This run uses the IHP SG13G2 PDK with a modified .lib file. The gates' delay, capacitance and power values were changed, so the results differ from those of the original IHP SG13G2. The other PDK files (.lef, .gds, wire RC) are unchanged.

$ cat src/rtl/serial_adder_if.sv
`default_nettype none
// ----------------------------------------------------------------------------
// serial_adder_if : start/operand request and busy/done/result bundle
// Rev 1.0
// ----------------------------------------------------------------------------
interface serial_adder_if #(
  parameter int WIDTH = 8
);
  logic             start;
  logic [WIDTH-1:0] A;
  logic [WIDTH-1:0] B;
  logic             C_in;
  logic             busy;
  logic             done;
  logic [WIDTH-1:0] Sum;
  logic             C_out;

  modport master (output start, A, B, C_in, input busy, done, Sum, C_out);
  modport slave  (input start, A, B, C_in, output busy, done, Sum, C_out);
endinterface
`default_nettype wire

$ cat src/rtl/serial_adder.sv
`default_nettype none
// ----------------------------------------------------------------------------
// serial_adder : LSB-first bit-serial adder around one Full_Add cell
// Rev 1.0
// ----------------------------------------------------------------------------
module Full_Add (
  input  wire logic I1,
  input  wire logic I2,
  input  wire logic C_in,
  output logic      S,
  output logic      C_out
);
  assign S     = I1 ^ I2 ^ C_in;
  assign C_out = (I1 & I2) | (C_in & (I1 ^ I2));
endmodule

module serial_adder #(
  parameter int WIDTH = 8
) (
  input  wire logic     clk,
  input  wire logic     rst_n,
  serial_adder_if.slave bus
);
  localparam int            CW     = (WIDTH > 1) ? $clog2(WIDTH) : 1;
  localparam logic [CW-1:0] C_LAST = CW'(WIDTH - 1);

  typedef enum logic [1:0] {
    S_IDLE = 2'd0,
    S_RUN  = 2'd1,
    S_DONE = 2'd2
  } state_t;

  state_t           r_state;
  state_t           w_state_nxt;
  logic             w_load;
  logic             w_last;
  logic [WIDTH-1:0] r_a_sr;
  logic [WIDTH-1:0] r_b_sr;
  logic [WIDTH-1:0] r_s_sr;
  logic [WIDTH-1:0] w_s_nxt;
  logic [WIDTH-1:0] r_sum;
  logic             r_cy;
  logic             r_cout;
  logic [CW-1:0]    r_cnt;
  logic             w_s;
  logic             w_c;

  Full_Add u_fa (
    .I1    (r_a_sr[0]),
    .I2    (r_b_sr[0]),
    .C_in  (r_cy),
    .S     (w_s),
    .C_out (w_c)
  );

  assign w_last  = (r_cnt == C_LAST);
  assign w_s_nxt = {w_s, (WIDTH-1)'(r_s_sr >> 1)};

  always_ff @(posedge clk or negedge rst_n) begin
    if (!rst_n) begin
      r_state <= S_IDLE;
    end else begin
      r_state <= w_state_nxt;
    end
  end

  always_comb begin
    w_state_nxt = r_state;
    w_load      = 1'b0;
    case (r_state)
      S_IDLE: begin
        if (bus.start) begin
          w_load      = 1'b1;
          w_state_nxt = S_RUN;
        end
      end
      S_RUN: begin
        if (w_last) begin
          w_state_nxt = S_DONE;
        end
      end
      S_DONE: begin
        // A start seen in the single DONE cycle chains straight into RUN.
        if (bus.start) begin
          w_load      = 1'b1;
          w_state_nxt = S_RUN;
        end else begin
          w_state_nxt = S_IDLE;
        end
      end
      default: w_state_nxt = S_IDLE;
    endcase
  end

  always_ff @(posedge clk or negedge rst_n) begin
    if (!rst_n) begin
      r_a_sr <= '0;
      r_b_sr <= '0;
      r_s_sr <= '0;
      r_cy   <= 1'b0;
      r_cnt  <= '0;
      r_sum  <= '0;
      r_cout <= 1'b0;
    end else if (w_load) begin
      r_a_sr <= bus.A;
      r_b_sr <= bus.B;
      r_cy   <= bus.C_in;
      r_cnt  <= '0;
    end else if (r_state == S_RUN) begin
      r_a_sr <= r_a_sr >> 1;
      r_b_sr <= r_b_sr >> 1;
      r_s_sr <= w_s_nxt;
      r_cy   <= w_c;
      r_cnt  <= r_cnt + CW'(1);
      if (w_last) begin
        r_sum  <= w_s_nxt;
        r_cout <= w_c;
      end
    end
  end

  assign bus.busy  = (r_state == S_RUN);
  assign bus.done  = (r_state == S_DONE);
  assign bus.Sum   = r_sum;
  assign bus.C_out = r_cout;
endmodule
`default_nettype wire

$ cat src/flat_wrapper.sv
// flat-port wrapper written by rule: the top's interface ports become plain ports
module serial_adder_flat 
#(
  parameter int WIDTH = 8
)
  (clk, rst_n, bus_start, bus_A, bus_B, bus_C_in, bus_busy, bus_done, bus_Sum, bus_C_out);
  serial_adder_if #(.WIDTH(WIDTH)) bus_i ();
  input  wire logic clk;
  input  wire logic rst_n;
  input wire logic [$bits(bus_i.start)-1:0] bus_start;
  input wire logic [$bits(bus_i.A)-1:0] bus_A;
  input wire logic [$bits(bus_i.B)-1:0] bus_B;
  input wire logic [$bits(bus_i.C_in)-1:0] bus_C_in;
  output wire logic [$bits(bus_i.busy)-1:0] bus_busy;
  output wire logic [$bits(bus_i.done)-1:0] bus_done;
  output wire logic [$bits(bus_i.Sum)-1:0] bus_Sum;
  output wire logic [$bits(bus_i.C_out)-1:0] bus_C_out;
  assign bus_i.start = bus_start;
  assign bus_i.A = bus_A;
  assign bus_i.B = bus_B;
  assign bus_i.C_in = bus_C_in;
  assign bus_busy = bus_i.busy;
  assign bus_done = bus_i.done;
  assign bus_Sum = bus_i.Sum;
  assign bus_C_out = bus_i.C_out;
  serial_adder #(.WIDTH(WIDTH)) u_core (.clk(clk), .rst_n(rst_n), .bus(bus_i));
endmodule
$ cat config.mk
export PLATFORM = ihp-sg13g2
export DESIGN_NAME = serial_adder_flat
export DESIGN_NICKNAME = d
export VERILOG_FILES = /design/src/rtl/serial_adder_if.sv /design/src/rtl/serial_adder.sv /design/src/flat_wrapper.sv
export SDC_FILE = /design/constraint.sdc
export NUM_CORES = 1
export LEC_CHECK = 0
export BUFFER_PORTS_ARGS = -buffer_cell sg13g2_buf_2
export CAP_MARGIN = 10
export CORE_UTILIZATION = 59
export CTS_CLUSTER_SIZE = 4
export DETAILED_ROUTE_END_ITERATION = 12
export GPL_TIMING_DRIVEN = 1
export LIB_FILES = /design/modified/sg13g2_stdcell_typ_1p20V_25C.lib
export PLACE_DENSITY = 0.86
export SLEW_MARGIN = 25
export SYNTH_ARGS = -nofsm -noshare
export SYNTH_HDL_FRONTEND = slang
export SYNTH_SLANG_ARGS = --single-unit
$ cat constraint.sdc
create_clock -name clk -period 4.5 [get_ports clk]
set_clock_uncertainty 0.2 [all_clocks]
set_input_delay 0.225 -clock clk [delete_from_list [all_inputs] [get_ports clk]]
set_output_delay 0.225 -clock clk [all_outputs]
set_load 0.02 [all_outputs]
$ cat ihp-sg13g2_excerpts/config.mk
# Excerpt of ihp-sg13g2/config.mk
# A value set with ?= is a default, which the design's own settings replace.
export DONT_USE_CELLS += \
sg13g2_lgcp_1 \
sg13g2_sighold \
sg13g2_slgcp_1 \
sg13g2_dfrbp_2
export IO_PLACER_V ?= Metal2
export IO_PLACER_H ?= Metal3
export MIN_ROUTING_LAYER    ?= Metal2
export MAX_ROUTING_LAYER    ?= Metal5
$ cat ihp-sg13g2_excerpts/tech.lef
# Excerpt of ihp-sg13g2/lef/sg13g2_tech.lef
LAYER Metal1
  TYPE ROUTING ;
  DIRECTION HORIZONTAL ;
  PITCH 0.42 ;
  WIDTH 0.16 ;
END Metal1
LAYER Metal2
  TYPE ROUTING ;
  DIRECTION VERTICAL ;
  PITCH 0.48 ;
  WIDTH 0.20 ;
END Metal2
LAYER Metal3
  TYPE ROUTING ;
  DIRECTION HORIZONTAL ;
  PITCH 0.42 ;
  WIDTH 0.20 ;
END Metal3
LAYER Metal4
  TYPE ROUTING ;
  DIRECTION VERTICAL ;
  PITCH 0.48 ;
  WIDTH 0.20 ;
END Metal4
LAYER Metal5
  TYPE ROUTING ;
  DIRECTION HORIZONTAL ;
  PITCH 0.42 ;
  WIDTH 0.20 ;
END Metal5
# Excerpt of ihp-sg13g2/lef/sg13g2_stdcell.lef
SITE CoreSite
  CLASS CORE ;
  SIZE 0.48 BY 3.78 ;
END CoreSite
$ cat ihp-sg13g2_excerpts/setRC.tcl
# Excerpt of ihp-sg13g2/setRC.tcl
# kohm/um and pF/um, for estimates until the routed wires are extracted.
set_layer_rc -layer Metal2 -resistance 2.53519E-03 -capacitance 1.69121E-04
set_layer_rc -layer Metal3 -resistance 1.54329E-03 -capacitance 1.82832E-04
set_layer_rc -layer Metal4 -resistance 6.31424E-04 -capacitance 1.66454E-04
set_layer_rc -layer Metal5 -resistance 6.84051E-04 -capacitance 8.57431E-05
set_wire_rc -signal -resistance 2.07259E-03 -capacitance 1.73072E-04
set_wire_rc -clock -resistance 2.48603E-03 -capacitance 1.44812E-04
$ cat ihp-sg13g2_excerpts/modified/cells.lib
/* modified .lib: these are not the original PDK's values */
/* Excerpt of the modified library that the flow read. It holds, for a selection of cell families,
   the type with the most total area after synthesis of run 1. Some cells of the worst setup path
   after synthesis of run 1 are included. Delay tables are given for some arcs of that path, cut to
   the rows and columns near its slews and loads. Of an arc's conditions, only those that set its
   delay on the path are kept. The other tables are samples, cut to their first index points. Other
   cells, attributes and tables are omitted. */
/* /design/modified/sg13g2_stdcell_typ_1p20V_25C.lib (modified) */
library (sg13g2_stdcell_typ_1p20V_25C) {
  delay_model : table_lookup;
  capacitive_load_unit (1,pf);
  leakage_power_unit : "1pW";
  time_unit : "1ns";
  voltage_unit : "1V";
  nom_voltage : 1.2;
  power_lut_template (POWER_7x7ds1) {
    variable_1 : input_transition_time;
    variable_2 : total_output_net_capacitance;
  }
  lu_table_template (TIMING_DELAY_7x7ds1) {
    variable_1 : input_net_transition;
    variable_2 : total_output_net_capacitance;
  }
  power_lut_template (passive_POWER_7x1ds1) {
    variable_1 : input_transition_time;
  }
  cell (sg13g2_a22oi_1) {
    area : 10.8486;
    cell_leakage_power : 102.76;
    pin (Y) {
      direction : "output";
      function : "!((A1*A2)+(B1*B2))";
      timing () {
        related_pin : "A1";
        timing_sense : negative_unate;
        timing_type : combinational;
        cell_rise (TIMING_DELAY_7x7ds1) {
          index_1 ("0.0186, 0.0966, 0.174");
          index_2 ("0.001, 0.0234, 0.039");
          values ( \
            "0.0513715, 0.176272, 0.261954", \
            "0.0779266, 0.207913, 0.293949", \
            "0.093718, 0.23425, 0.321055" \
          );
        }
      }
    }
    pin (A1) {
      direction : "input";
      capacitance : 0.00428298;
    }
    pin (A2) {
      direction : "input";
      capacitance : 0.00427205;
    }
    pin (B1) {
      direction : "input";
      capacitance : 0.00419226;
    }
    pin (B2) {
      direction : "input";
      capacitance : 0.00416124;
    }
  }
  cell (sg13g2_and2_1) {
    area : 9.072;
    pin (X) {
      direction : "output";
      function : "(A*B)";
      timing () {
        related_pin : "A";
        timing_sense : positive_unate;
        timing_type : combinational;
        cell_rise (TIMING_DELAY_7x7ds1) {
          index_1 ("0.0966, 0.174, 0.3294");
          index_2 ("0.001, 0.0234, 0.039");
          values ( \
            "0.158564, 0.270874, 0.341114", \
            "0.192574, 0.306214, 0.376817", \
            "0.24064, 0.358977, 0.429186" \
          );
        }
      }
    }
    pin (A) {
      direction : "input";
      capacitance : 0.00345788;
    }
    pin (B) {
      direction : "input";
      capacitance : 0.00344912;
    }
  }
  cell (sg13g2_and3_1) {
    area : 12.7008;
    cell_leakage_power : 173.061;
    pin (X) {
      direction : "output";
      function : "(A*B*C)";
    }
    pin (A) {
      direction : "input";
      capacitance : 0.00344858;
    }
    pin (B) {
      direction : "input";
      capacitance : 0.0034196;
    }
    pin (C) {
      direction : "input";
      capacitance : 0.00343057;
    }
  }
  cell (sg13g2_buf_8) {
    area : 23.5872;
    cell_leakage_power : 540.298;
    pin (X) {
      direction : "output";
      function : "A";
      timing () {
        related_pin : "A";
        timing_sense : positive_unate;
        timing_type : combinational;
        cell_rise (TIMING_DELAY_7x7ds1) {
          index_1 ("0.0186, 0.0966");
          index_2 ("0.001, 0.1872, 0.312");
          values ( \
            "0.064251, 0.148018, 0.198465", \
            "0.10773, 0.192849, 0.243125" \
          );
        }
      }
    }
    pin (A) {
      direction : "input";
      capacitance : 0.0106216;
    }
  }
  cell (sg13g2_dfrbpq_1) {
    area : 48.9888;
    cell_leakage_power : 633.04;
    pin (Q) {
      direction : "output";
      function : "IQ";
      timing () {
        related_pin : "CLK";
        timing_sense : non_unate;
        timing_type : rising_edge;
        cell_rise (TIMING_DELAY_7x7ds1) {
          index_1 ("0.0186, 0.0966, 0.174");
          index_2 ("0.001, 0.0234");
          values ( \
            "0.165691, 0.234849", \
            "0.205516, 0.275284", \
            "0.232725, 0.302365" \
          );
        }
      }
    }
    pin (CLK) {
      direction : "input";
      capacitance : 0.0026312;
      internal_power () {
        rise_power (passive_POWER_7x1ds1) {
          index_1 ("0.0186, 0.0966");
          values ( \
            "0.0134771, 0.0130058" \
          );
        }
      }
    }
    pin (D) {
      direction : "input";
      capacitance : 0.00134864;
    }
    pin (RESET_B) {
      direction : "input";
      capacitance : 0.00483233;
    }
    ff (IQ,IQN) {
      clear : "RESET_B'";
      clocked_on : "CLK";
      next_state : "D";
    }
  }
  cell (sg13g2_inv_1) {
    area : 5.4432;
    cell_leakage_power : 62.3732;
    pin (Y) {
      direction : "output";
      function : "!(A)";
      timing () {
        related_pin : "A";
        timing_sense : negative_unate;
        timing_type : combinational;
        cell_rise (TIMING_DELAY_7x7ds1) {
          index_1 ("0.0186, 0.0966");
          index_2 ("0.001, 0.0234, 0.039");
          values ( \
            "0.0230325, 0.0950845, 0.143513", \
            "0.0446134, 0.142664, 0.193023" \
          );
        }
      }
    }
    pin (A) {
      direction : "input";
      capacitance : 0.00338359;
    }
  }
  cell (sg13g2_mux2_1) {
    area : 18.144;
    cell_leakage_power : 234.022;
    pin (X) {
      direction : "output";
      function : "(!S*A0)+(S*A1)";
      timing () {
        related_pin : "S";
        timing_sense : negative_unate;
        timing_type : combinational;
        when : "(A0 * !A1)";
        cell_fall (TIMING_DELAY_7x7ds1) {
          index_1 ("0.0186, 0.0966, 0.174");
          index_2 ("0.001, 0.0234");
          values ( \
            "0.248107, 0.366384", \
            "0.307866, 0.426015", \
            "0.345946, 0.463884" \
          );
        }
      }
      internal_power () {
        related_pin : "S";
        rise_power (POWER_7x7ds1) {
          index_1 ("0.0186, 0.0966");
          index_2 ("0.001, 0.0234");
          values ( \
            "0.0120721, 0.0125783", \
            "0.0119506, 0.0124312" \
          );
        }
      }
    }
    pin (A0) {
      direction : "input";
      capacitance : 0.00383716;
    }
    pin (A1) {
      direction : "input";
      capacitance : 0.00398076;
    }
    pin (S) {
      direction : "input";
      capacitance : 0.00696943;
    }
  }
  cell (sg13g2_nand3_1) {
    area : 9.072;
    cell_leakage_power : 93.2877;
    pin (Y) {
      direction : "output";
      function : "!(A*B*C)";
      timing () {
        related_pin : "A";
        timing_sense : negative_unate;
        timing_type : combinational;
        cell_rise (TIMING_DELAY_7x7ds1) {
          index_1 ("0.0186, 0.0966");
          index_2 ("0.001, 0.0234");
          values ( \
            "0.0379155, 0.132293", \
            "0.0729554, 0.195905" \
          );
        }
      }
    }
    pin (A) {
      direction : "input";
      capacitance : 0.00296616;
    }
    pin (B) {
      direction : "input";
      capacitance : 0.00309977;
    }
    pin (C) {
      direction : "input";
      capacitance : 0.00306855;
    }
  }
  cell (sg13g2_nor2b_2) {
    area : 12.7008;
    cell_leakage_power : 142.37;
    pin (Y) {
      direction : "output";
      function : "!(A+!B_N)";
      timing () {
        related_pin : "B_N";
        timing_sense : positive_unate;
        timing_type : combinational;
        cell_rise (TIMING_DELAY_7x7ds1) {
          index_1 ("0.0186, 0.0966");
          index_2 ("0.001, 0.0468");
          values ( \
            "0.133547, 0.363769", \
            "0.198193, 0.428616" \
          );
        }
      }
    }
    pin (A) {
      direction : "input";
      capacitance : 0.00737315;
    }
    pin (B_N) {
      direction : "input";
      capacitance : 0.00348461;
    }
  }
  cell (sg13g2_o21ai_1) {
    area : 9.072;
    cell_leakage_power : 88.648;
    pin (Y) {
      direction : "output";
      function : "!((A1+A2)*B1)";
      timing () {
        related_pin : "A1";
        timing_sense : negative_unate;
        timing_type : combinational;
        cell_rise (TIMING_DELAY_7x7ds1) {
          index_1 ("0.0186, 0.0966");
          index_2 ("0.001, 0.0234");
          values ( \
            "0.115636, 0.386875", \
            "0.164953, 0.442935" \
          );
        }
      }
      internal_power () {
        related_pin : "B1";
        rise_power (POWER_7x7ds1) {
          index_1 ("0.0186, 0.0966");
          index_2 ("0.001, 0.0234, 0.039");
          values ( \
            "0.00214041, 0.00278949, 0.00277986", \
            "0.00194658, 0.00249118, 0.00254044" \
          );
        }
      }
    }
    pin (A1) {
      direction : "input";
      capacitance : 0.00445045;
    }
    pin (A2) {
      direction : "input";
      capacitance : 0.00440959;
    }
    pin (B1) {
      direction : "input";
      capacitance : 0.00423671;
    }
  }
  cell (sg13g2_or2_1) {
    area : 9.072;
    cell_leakage_power : 122.938;
    pin (X) {
      direction : "output";
      function : "(A+B)";
      timing () {
        related_pin : "A";
        timing_sense : positive_unate;
        timing_type : combinational;
        cell_rise (TIMING_DELAY_7x7ds1) {
          index_1 ("0.0186, 0.0966");
          index_2 ("0.001, 0.0234");
          values ( \
            "0.0648217, 0.140692", \
            "0.10756, 0.184032" \
          );
        }
      }
    }
    pin (A) {
      direction : "input";
      capacitance : 0.00227125;
    }
    pin (B) {
      direction : "input";
      capacitance : 0.00211335;
    }
  }
  cell (sg13g2_xnor2_1) {
    area : 14.5152;
    cell_leakage_power : 159.709;
    pin (Y) {
      direction : "output";
      function : "!(A^B)";
      timing () {
        related_pin : "A";
        timing_sense : non_unate;
        timing_type : combinational;
        cell_rise (TIMING_DELAY_7x7ds1) {
          index_1 ("0.0186, 0.0966, 0.174");
          index_2 ("0.001, 0.0234");
          values ( \
            "0.0625555, 0.214377", \
            "0.0942285, 0.25137", \
            "0.113904, 0.283322" \
          );
        }
      }
    }
    pin (A) {
      direction : "input";
      capacitance : 0.00646506;
    }
    pin (B) {
      direction : "input";
      capacitance : 0.00585156;
    }
  }
}
Results with the modified .lib:
The excerpt's cells in the synthesized netlist of run 1
Instances and area: dfrbpq_1 (number 38, total area 1861.6 sq um); mux2_1 (number 16, total area 290.3 sq um); o21ai_1 (number 17, total area 154.2 sq um); a22oi_1 (number 14, total area 151.9 sq um); inv_1 (number 19, total area 103.4 sq um); buf_8 (number 2, total area 47.2 sq um); xnor2_1 (number 3, total area 43.5 sq um); nand3_1 (number 3, total area 27.2 sq um); nor2b_2 (number 2, total area 25.4 sq um); or2_1 (number 2, total area 18.1 sq um); and3_1 (number 1, total area 12.7 sq um); and2_1 (number 1, total area 9.1 sq um); other types (11) (number 20, total area 199.6 sq um); total (number 138, total area 2944.2 sq um).

Worst setup path after synthesis of run 1, arc by arc
No wires, ideal clock.

Path kind: register to register. Launch clock arrival: 0.0000 ns.

Arc by arc: dfrbpq_1 (arc CLK->Q, edges rise->rise, input transition 0.0000 ns, output load 0.0182 pF, cell delay 0.2091 ns, output arrival 0.2091 ns); nor2b_2 (arc B_N->Y, edges rise->rise, input transition 0.0881 ns, output load 0.0165 pF, cell delay 0.2692 ns, output arrival 0.4784 ns); and2_1 (arc A->X, edges rise->rise, input transition 0.1520 ns, output load 0.0108 pF, cell delay 0.2325 ns, output arrival 0.7108 ns); buf_8 (arc A->X, edges rise->rise, input transition 0.0965 ns, output load 0.0623 pF, cell delay 0.1357 ns, output arrival 0.8466 ns); mux2_1 (arc S->X, edges rise->fall, input transition 0.0538 ns, output load 0.0014 pF, cell delay 0.2770 ns, output arrival 1.1235 ns).

Data arrival time: 1.1235 ns. Required time: 4.1610 ns. Setup slack: 3.0374 ns.

Results with the modified .lib:
==> impl_metrics.yaml, run 1 <==
synth:
  yosysWarnings: 1
  seq_area_frac_synth: 0.632
  syn_area_um2: 2940
  ys.flop_type: "dfrbpq_1"
  synth_area_leaders: "dfrbpq_1 (63%), mux2_1 (9.9%), o21ai_1 (5.2%)"
  synth_top_area_frac: 0.632
  synth_commonest_cells: "dfrbpq_1 (38), inv_1 (19), o21ai_1 (17)"
  synth.avg_cell_area_um2: 21.3
  synth_top_area_cell: "dfrbpq_1"
  synth.distinct_cells: 23
  syn-num-nets: 158
  yosysMostFrequentCell: "dfrbpq_1"
  synth-seq-cells: 38
  synthCells: 138
global_routing:
  grtUsagemetal2: 0.186
  grtUsagemetal4: 0.00133
  grt_pass1_vias: 1250
  grt.total_usage: 0.0674
  antenna_found_initial: 0
  grt.busiest_layer: "Metal2"
  grt_max_degree: 9
  grt-ovfl-total: 0
  grt_pass1_wl_um: 7840
  grt_use_metal3: 0.0940
sta:
  final-hold-violation-count: 0
  period_share: 0.444
  period_minus_slack_ps: 2000
  slew_viol_final: 0
  slew_headroom: 0.862
  max_freq_mhz: 500
  tightest_slew_ps: 345
  drv_fanout: 0
  setup_tns_ps: 0
  rsz0062_at_grt: "no"
  setup_viol: 0
  hold_ws_ps: 6.59
worst_setup_path:
  worstReg2RegStart: "u_core.r_state[0]$_DFFE_PN0P_"
  reg2reg_depth: 6
  path_class: "flop to flop"
  endpoint_kind: "flop"
  reg2reg_slack_ps: 2500
  path_buf_inv: 3
  cp_max_fo: 8
  max_stage_delay_ps: 300
  path_delay_family: "buffers and inverters"
  worstPathCellList: "nor2b_2 > buf_1 > buf_1 > buf_1 > nor3_1 > nand3b_1"
  crit_arrival_ps: 1940
  worst_ep_required_time_ps: 4440
  r2r_end: "u_core.r_cy$_DFFE_PN0P_"
  cpMostUsedCell: "buf_1"
  critPathSlowestCell: "buf_1"
  worstSetupStartpointType: "flop"
placed_design:
  dpl_cell_area_um2: 3220
  dp_hpwl_um: 3560
  portBuffers: 30
  place_congestion: 0.491
  dp_cells: 175
floorplanning:
  io_pins: 31
  fp.dieH_um: 106
  start_util: 0.618
  rows: 18
  core_um2: 4770
  dieArea_um2: 11200
  nWellTaps: 0
  die_w_um: 106
min_path:
  hold_start: "bus_A[3]"
  hold_path_class: "input port to flop"
  holdPathEnd: "u_core.r_a_sr[3]$_DFFE_PN0P_"
  hold_depth: 3
cts:
  cts_resized: 0
  cts_buffers: 9
  insertion_delay_ps: 270
  clk_pin_slew_ps: 50
  cts.sinks: 38
  htreeDepth: 3
  cts_buffer_depth: 2
  cts_tree: "done"
  cts_root_buf: "buf_4"
final_layout:
  seqCellArea_um2: 1860
  fin_cells: 196
  layout-drive-gt1-share: 0.209
  n_fill_cell: 199
  diodes: 0
  stdcell_area_um2: 3530
  finish.net_count: 216
  multi_input_area_um2: 871
  areaGrowthSynthToFinish_pct: 19.7
routing:
  vias: 1178
  drt_wl_total_um: 4920
  ant_nets: 0
  drt_iter0_drc: 40
  viasPerCell: 6.01
  drcViolationCount: 0
  firstDrtPassIters: 4
  wire_per_inst_um: 25.1
power_and_ir_drop:
  power.density_nw_per_um2: 403
  ir_drop_mv: 4.14
  leakagePower_nw: 105
outcome:
  status: "complete, no violations"
flow_run:
  drv_cap: 0
==> logic make-up after synthesis <==
| kind of cell | count (synthesis) | synth area share |
|---|---|---|
| muxes | 16 | 0.0986 |
| and+or+nand+nor | 20 | 0.0647 |
| AOI/OAI and AO/OA | 33 | 0.113 |
| DFF | 38 | 0.632 |
| buffers and inverters | 27 | 0.0721 |
| xor gates and xnor gates | 4 | 0.0197 |
==> report_power, final <==
| group | switching (mW) | total (mW) | internal, mW |
|---|---|---|---|
| sequential | 0.0762 | 0.899 | 0.822 |
| clock | 0.0738 | 0.156 | 0.0818 |
| combinational | 0.181 | 0.365 | 0.184 |
==> placed cells by master, fill, tap and decap left out, drive strengths merged <==
cell type / instances
buf: 56
dfrbpq: 38
inv: 19
o21ai: 17
mux2: 16
a22oi: 14
dlygate4sd3: 10
nor2: 3
nand2: 3
xnor2: 3
nand3: 3
nor2b: 3
nand3b: 2
or2: 2
a21o: 2
and3: 1
and2: 1
xor2: 1
nor3: 1
nand4: 1
==> per-stage QoR <==
stage | util | total power, mW | setup slack [ps]
4_1_cts | 0.736 | 1.42 | 2510
3_5_place_dp | 0.675 | 1.26 | 2520
2_1_floorplan | - | 1.18 | 3040
5_1_grt | 0.739 | 1.48 | 2380
3_3_place_gp | 0.675 | 1.24 | 2630
6_report | 0.739 | 1.42 | 2500
==> repair_timing <==
action	CTS	global route
endpoints found under the hold margin	10	1
setup buffers	0	0
hold buffers	9	1
==> worst min-delay path: stages <==
cell     delay (ps)
buf_2            60
a22oi_1          50
o21ai_1          70
==> worst max-delay path by stage <==
stage / to / start / slack, ps / cells after the start
3_5_place_dp: u_core.r_cy$_DFFE_PN0P_ / u_core.r_state[0]$_DFFE_PN0P_ / 2520 / 6
4_1_cts: u_core.r_cy$_DFFE_PN0P_ / u_core.r_state[0]$_DFFE_PN0P_ / 2510 / 6
6_report: u_core.r_cy$_DFFE_PN0P_ / u_core.r_state[0]$_DFFE_PN0P_ / 2500 / 6
5_1_grt: u_core.r_cy$_DFFE_PN0P_ / u_core.r_state[0]$_DFFE_PN0P_ / 2380 / 6
3_3_place_gp: u_core.r_cy$_DFFE_PN0P_ / u_core.r_state[0]$_DFFE_PN0P_ / 2630 / 6
2_1_floorplan: u_core.bus.Sum[7]$_DFFE_PN0P_ / u_core.r_state[0]$_DFFE_PN0P_ / 3040 / 4
==> area by class of cell <==
cell class,count,share of cell area
flip-flops and latches,38,0.528
repair buffers,55,0.154
multi-input cells,73,0.247
clock buffers,11,0.0412
inverters,19,0.0293
==> layer usage <==
metal	routed length, um	up-vias	part of all wire
Metal1	-	619	-
Metal2	2860	538	0.58
Metal3	2000	21	0.41
Metal4	54	0	0.011
Metal5	0	-	0
==> registers in the layout (all words and copies together), names as in the netlist <==
name              flops
u_core.r_a_sr         8
u_core.r_state        2
u_core.bus.Sum        8
u_core.r_s_sr         7
u_core.r_b_sr         8
u_core.r_cnt          3
u_core.bus.C_out      1
u_core.r_cy           1
No activity file was read; power rests on OpenSTA's default activity.
==> run 2, diff against run 1 <==
ABC_AREA = 1   (was unset)
CORE_UTILIZATION = 49   (was 59)
PLACE_DENSITY = 0.76   (was 0.86)
clock period = 1.75 ns   (was 4.5 ns; I/O delays follow)
Results with the modified .lib:
==> run 2 against run 1 <==
  * Utilization down 8.7 points
  * Flip-flop and latch count stayed put
  * Synthesized area grew 3.6%
  * Global-route usage is 0.37 points lower
  * Worst hold slack gained 56 ps
  * Cell area rose by 9.4%
  * Sequential power grew to 2.5 times the previous value
  * Register-to-register slack worse by 2300 ps
  * Combinational power grew to 2.7 times the previous value
  * Critical path type is now flop to output port
  * Largest cell class unchanged
  * Largest power group unchanged
==> impl_metrics.yaml, run 2 <==
outcome:
  status: "complete, no violations"
worst_setup_path:
  worstSetupStartpointType: "flop"
  cpMostUsedCell: "buf_2"
  cp_max_fo: 8
  critPathSlowestCell: "nand2_2"
  worst_ep_required_time_ps: 1460
  worstReg2RegStart: "u_core.r_cnt[0]$_DFFE_PN0P_"
  max_stage_delay_ps: 210
  crit_arrival_ps: 1280
  path_buf_inv: 5
  setup.worst_path.start: "u_core.r_state[1]$_DFFE_PN0P_"
  endpoint_kind: "output port"
  path_class: "flop to output port"
  path_delay_family: "buffers and inverters"
  worstPathCellList: "inv_2 > nand2_2 > inv_4 > buf_2 > buf_2 > buf_2"
synth:
  syn-num-nets: 210
  synth-seq-cells: 38
  seq_area_frac_synth: 0.610
  syn_area_um2: 3050
  synthCells: 190
  synth.distinct_cells: 15
  yosysMostFrequentCell: "nand2_1"
  synth_top_area_frac: 0.610
  synth.avg_cell_area_um2: 16.1
  synth_commonest_cells: "nand2_1 (53), dfrbpq_1 (38), a21oi_1 (28)"
  synth_area_leaders: "dfrbpq_1 (61%), nand2_1 (13%), a21oi_1 (8.3%)"
  synth_top_area_cell: "dfrbpq_1"
  yosysWarnings: 1
  ys.flop_type: "dfrbpq_1"
sta:
  tightest_slew_ps: 361
  final-hold-violation-count: 0
  setup_tns_ps: 0
  drv_fanout: 0
  slew_viol_final: 0
  setup_viol: 0
  slew_headroom: 0.856
  period_minus_slack_ps: 1570
  rsz0062_at_grt: "no"
  period_share: 0.898
  max_freq_mhz: 636
routing:
  viasPerCell: 5.29
  drcViolationCount: 0
  drt_wl_total_um: 5380
  vias: 1387
  wire_per_inst_um: 20.5
  firstDrtPassIters: 4
  drt_iter0_drc: 99
  ant_nets: 0
global_routing:
  grt_pass1_wl_um: 8630
  grt-ovfl-total: 0
  antenna_found_initial: 0
  grt_pass1_vias: 1396
  grt.total_usage: 0.0637
  grt_max_degree: 9
placed_design:
  portBuffers: 30
  dpl_cell_area_um2: 3410
  dp_hpwl_um: 3810
  place_congestion: 0.454
cts:
  postCtsSetupRepairBufs: 0
  cts.sinks: 38
  cts_root_buf: "buf_4"
  clk_pin_slew_ps: 40
  htreeDepth: 3
  cts_buffer_depth: 2
  insertion_delay_ps: 280
  cts_tree: "done"
  cts_buffers: 9
final_layout:
  areaGrowthSynthToFinish_pct: 26.4
  final_common_cell: "nand2_1"
  diodes: 0
  layout_common_cells: "nand2_1 (53), dfrbpq_1 (38), buf_2 (35)"
  layout-drive-gt1-share: 0.187
  finish.net_count: 282
  stdcell_area_um2: 3860
power_and_ir_drop:
  power.density_nw_per_um2: 946
  leakagePower_nw: 155
  ir_drop_mv: 4.56
floorplanning:
  rows: 20
  fp.dieH_um: 114
  io_pins: 31
  start_util: 0.516
  nWellTaps: 0
  die_w_um: 114
  dieArea_um2: 13000
  core_um2: 5910
flow_run:
  drv_cap: 0
min_path:
  hold_path_class: "input port to flop"
  hold_start: "bus_start"
run 2: cell count changes in the layout (fill, tap and decap cells not counted), sizes merged, moves of 13 or more:
cell	delta
nand2	+52
o21ai	-13
nand3	+13
a21oi	+28
mux2	-16
a22oi	-14
run 2: layout make-up:
type | count | area (um^2)
Fill cell | 300 | 2060
Sequential cell | 38 | 1860
Multi-Input combinational cell | 118 | 976
Timing Repair Buffer | 68 | 720
Inverter | 27 | 154
Clock buffer | 11 | 145
run 2: where the power goes:
part / internal, mW / total [mW] / switching (mW)
combinational: 0.391 / 0.990 / 0.600
clock: 0.210 / 0.400 / 0.190
sequential: 2.12 / 2.26 / 0.145
run 2: worst reg2reg max path: stages, from the launching register on:
cell and delay (ps):
dfrbpq_1 240, nand3_1 360, inv_1 180, buf_2 200
a21oi_1 80, or2_1 130
run 2: per-stage QoR:
step                setup slack, ps  hold WS [ps]  total power [mW]  instances  utilization
floorplan                       471         -9.67              2.92        190            -
global placement                290          99.4              3.21        233        0.577
detailed placement              262           102              3.24        233        0.577
CTS                            62.8          62.4              3.66        262        0.651
global route                   73.9          72.2              3.85        262        0.652
finish                          178          62.4              3.65        262        0.652
run 2: logic make-up (layout without fill, tap and decap cells):
family / after synthesis / count (layout) / share of synthesized area
AND/OR/NAND/NOR: 84 / 84 / 0.215
AO/OA/AOI/OAI: 32 / 32 / 0.0951
flip-flops: 38 / 38 / 0.610
XOR/XNOR: 2 / 2 / 0.00951
buffers and inverters: 34 / 106 / 0.0702
run 2: per-layer routing:
layer,GRT usage,vias up,wire length (um)
Metal2,0.175,593,3090
Metal3,0.0904,25,2150
Metal4,0,0,143
Metal1,-,769,-
Metal5,0,-,0
run 2: final timing paths:
kind,endpoint,slack [ps],cells past startpoint
min in group asynchronous,u_core.r_b_sr[3]$_DFFE_PN0P_,300,2
hold reg to reg,u_core.bus.Sum[4]$_DFFE_PN0P_,110,2
hold / removal,u_core.r_cnt[0]$_DFFE_PN0P_,60,4
max in group asynchronous,u_core.r_a_sr[1]$_DFFE_PN0P_,580,4
setup / recovery,bus_busy,180,6
setup reg to reg,u_core.bus.Sum[1]$_DFFE_PN0P_,250,5
run 2: timing repair:
| action | in CTS | in global routing |
|---|---|---|
| setup endpoints to repair | 0 | 1 |
| resized for setup | 0 | 2 |
| endpoints found under the hold margin | 22 | 0 |
| hold buffers | 18 | 0 |
==> run 3, diff against run 2 <==
CORE_UTILIZATION = 50   (was 49)
PLACE_DENSITY = 0.77   (was 0.76)
SYNTH_HIERARCHICAL = 1   (was unset)
Results with the modified .lib:
==> run 3 against run 2 <==
  * Cell count grew 11%
  * Total power up 5.8%
  * Wire length grew 8.7%
  * Worst setup slack lost 23 ps
  * Die area rose by 4.0%
  * Via count up 13%
  * Sequential power about the same
  * First-iteration DRC count fell by 25%
  * Global-route usage is 0.11 points higher
  * Largest cell class unchanged
  * Largest power group unchanged
==> impl_metrics.yaml, run 3 <==
power_and_ir_drop:
  pwr-share-seq: 0.592
  leakagePower_nw: 172
  power.density_nw_per_um2: 934
  power.net_switching_mw: 1.06
  p_int_mw: 2.80
  combPwrFrac: 0.303
  clkPwrFrac: 0.104
  ir_drop_mv: 12.4
  swShare: 0.274
sta:
  drv_fanout: 0
  setup_viol: 0
  setup_tns_ps: 0
  max_freq_mhz: 627
  period_minus_slack_ps: 1600
  tightest_slew_ps: 404
  rsz0062_at_grt: "no"
  slew_viol_final: 0
  final-hold-violation-count: 0
  slew_headroom: 0.839
  period_share: 0.912
final_layout:
  diodes: 0
  finish.utilization: 0.646
  layout_common_cells: "nand2_1 (55), a21oi_1 (38), dfrbpq_1 (38)"
  finish.net_count: 311
  n_fill_cell: 324
  layout-drive-gt1-share: 0.172
  final_common_cell: "nand2_1"
  areaGrowthSynthToFinish_pct: 25.4
synth:
  yosysWarnings: 5
  synthCells: 216
  synth_comb_area_leader: "simple AND/OR/NAND/NOR gates"
  synth_commonest_cells: "nand2_1 (55), a21oi_1 (38), dfrbpq_1 (38)"
  synth.avg_cell_area_um2: 15.3
  synth_top_area_cell: "dfrbpq_1"
  synth-seq-cells: 38
  synthMuxAreaShare: 0
  synth_area_leaders: "dfrbpq_1 (56%), nand2_1 (12%), a21oi_1 (10%)"
  yosysMostFrequentCell: "nand2_1"
  syn-num-nets: 236
  synth_compound_area_frac: 0.107
  synth_xor_area_frac: 0.00881
  seq_area_frac_synth: 0.565
  ys.flop_type: "dfrbpq_1"
  synth.distinct_cells: 17
  syn_area_um2: 3300
  synth-simple-area-share: 0.250
  synth_top_area_frac: 0.565
flow_run:
  drv_cap: 0
routing:
  drcViolationCount: 0
  firstDrtPassIters: 4
  ant_nets: 0
  vias: 1574
  wire_per_inst_um: 20.1
  drt_iter0_drc: 74
  viasPerCell: 5.41
  drt_wl_total_um: 5850
global_routing:
  antenna_found_initial: 0
  grt_pass1_vias: 1630
  grt_max_degree: 9
  grt_pass1_wl_um: 9780
  grt-ovfl-total: 0
  grt.total_usage: 0.0648
cts:
  clk_pin_slew_ps: 50
  cts_tree: "done"
  cts.sinks: 38
  cts_buffer_depth: 2
  insertion_delay_ps: 270
  postCtsSetupRepairBufs: 0
  cts_buffers: 9
  htreeDepth: 3
  cts_root_buf: "buf_4"
worst_setup_path:
  worst_ep_required_time_ps: 1690
  worstPathCellList: "inv_1 > nand2_2 > inv_2 > buf_4 > buf_2 > nand2b_1 > nand2_1 > nand2_1"
  cp_max_fo: 8
  crit_arrival_ps: 1540
  endpoint_kind: "flop"
  critPathSlowestCell: "dfrbpq_1"
  max_stage_delay_ps: 260
  path_buf_inv: 4
  worstSetupStartpointType: "flop"
  path_delay_family: "buffers and inverters"
  cpMostUsedCell: "nand2_1"
  path_class: "flop to flop"
outcome:
  status: "complete, no violations"
floorplanning:
  io_pins: 31
  rows: 21
  dieArea_um2: 13500
  start_util: 0.515
  core_um2: 6400
  die_w_um: 116
  fp.dieH_um: 116
  nWellTaps: 0
placed_design:
  place_congestion: 0.470
  dp_hpwl_um: 4320
  portBuffers: 30
min_path:
  hold_path_class: "flop to flop"
## run 3: area by class of cell
type                            count  area (um^2)  area share
Inverter                           27          152      0.0369
Clock buffer                       11          145      0.0351
Timing Repair Buffer               73          767       0.186
Multi-Input combinational cell    142         1210       0.292
Sequential cell                    38         1860       0.450
## run 3: kinds of logic after synthesis
family / Yosys count
simple gates: 101
compound gates: 39
flops: 38
buf+inv: 36
xor+xnor: 2
## run 3: final timing paths
| kind | startpoint | to | slack (ps) | cells after the start |
|---|---|---|---|---|
| max reg2reg | u_core/r_state[0]$_DFFE_PN0P_ | u_core/r_a_sr[2]$_DFFE_PN0P_ | 150 | 8 |
| min reg2reg | u_core/bus.Sum[0]$_DFFE_PN0P_ | u_core/bus.Sum[0]$_DFFE_PN0P_ | 110 | 2 |
| min | u_core/bus.Sum[0]$_DFFE_PN0P_ | u_core/bus.Sum[0]$_DFFE_PN0P_ | 110 | 2 |
| max in group asynchronous | rst_n | u_core/r_cnt[0]$_DFFE_PN0P_ | 550 | 4 |
| max | u_core/r_state[0]$_DFFE_PN0P_ | u_core/r_a_sr[2]$_DFFE_PN0P_ | 150 | 8 |
| min in group asynchronous | rst_n | u_core/r_s_sr[4]$_DFFE_PN0P_ | 280 | 2 |
## run 3: power by group through the flow
stage / Sequential, mW / Clock [mW] / Combinational, mW
finish: 2.29 / 0.403 / 1.17
global route: 2.32 / 0.443 / 1.34
CTS: 2.29 / 0.410 / 1.18
detailed placement: 2.31 / 0 / 1.14
global placement: 2.30 / 0 / 1.11
floorplan: 2.31 / 0 / 0.784
## run 3: worst min-delay path, stage by stage (launching register included)
cell	delay (ps)
dfrbpq_1	200
a21oi_1	50
a21oi_1	30
## run 3: stage by stage
step	hold WS (ps)	power (mW)	area, um^2	cells	worst slack [ps]
after CTS	111	3.88	4130	291	58.7
after detailed placement	96.1	3.45	3680	261	54.9
after global routing	132	4.10	4140	291	4.86
after global placement	95.6	3.41	3670	260	277
final	108	3.86	4140	291	155
after floorplan	-9.67	3.10	3300	216	381
## run 3: timing repair
item / CTS / global route
gates resized for setup: 0 / 2
hold endpoints to repair: 22 / 0
setup endpoints to repair: 0 / 10
hold buffers: 19 / 0
## run 3: per-layer routing
metal   vias to the layer above  global-route usage  part of all wire  wire [um]
Metal5                        -                   0                 0          0
Metal4                        0                   0             0.035        207
Metal3                       36              0.0928              0.42       2450
Metal2                      682               0.178              0.55       3190
Metal1                      856                   -                 -          -
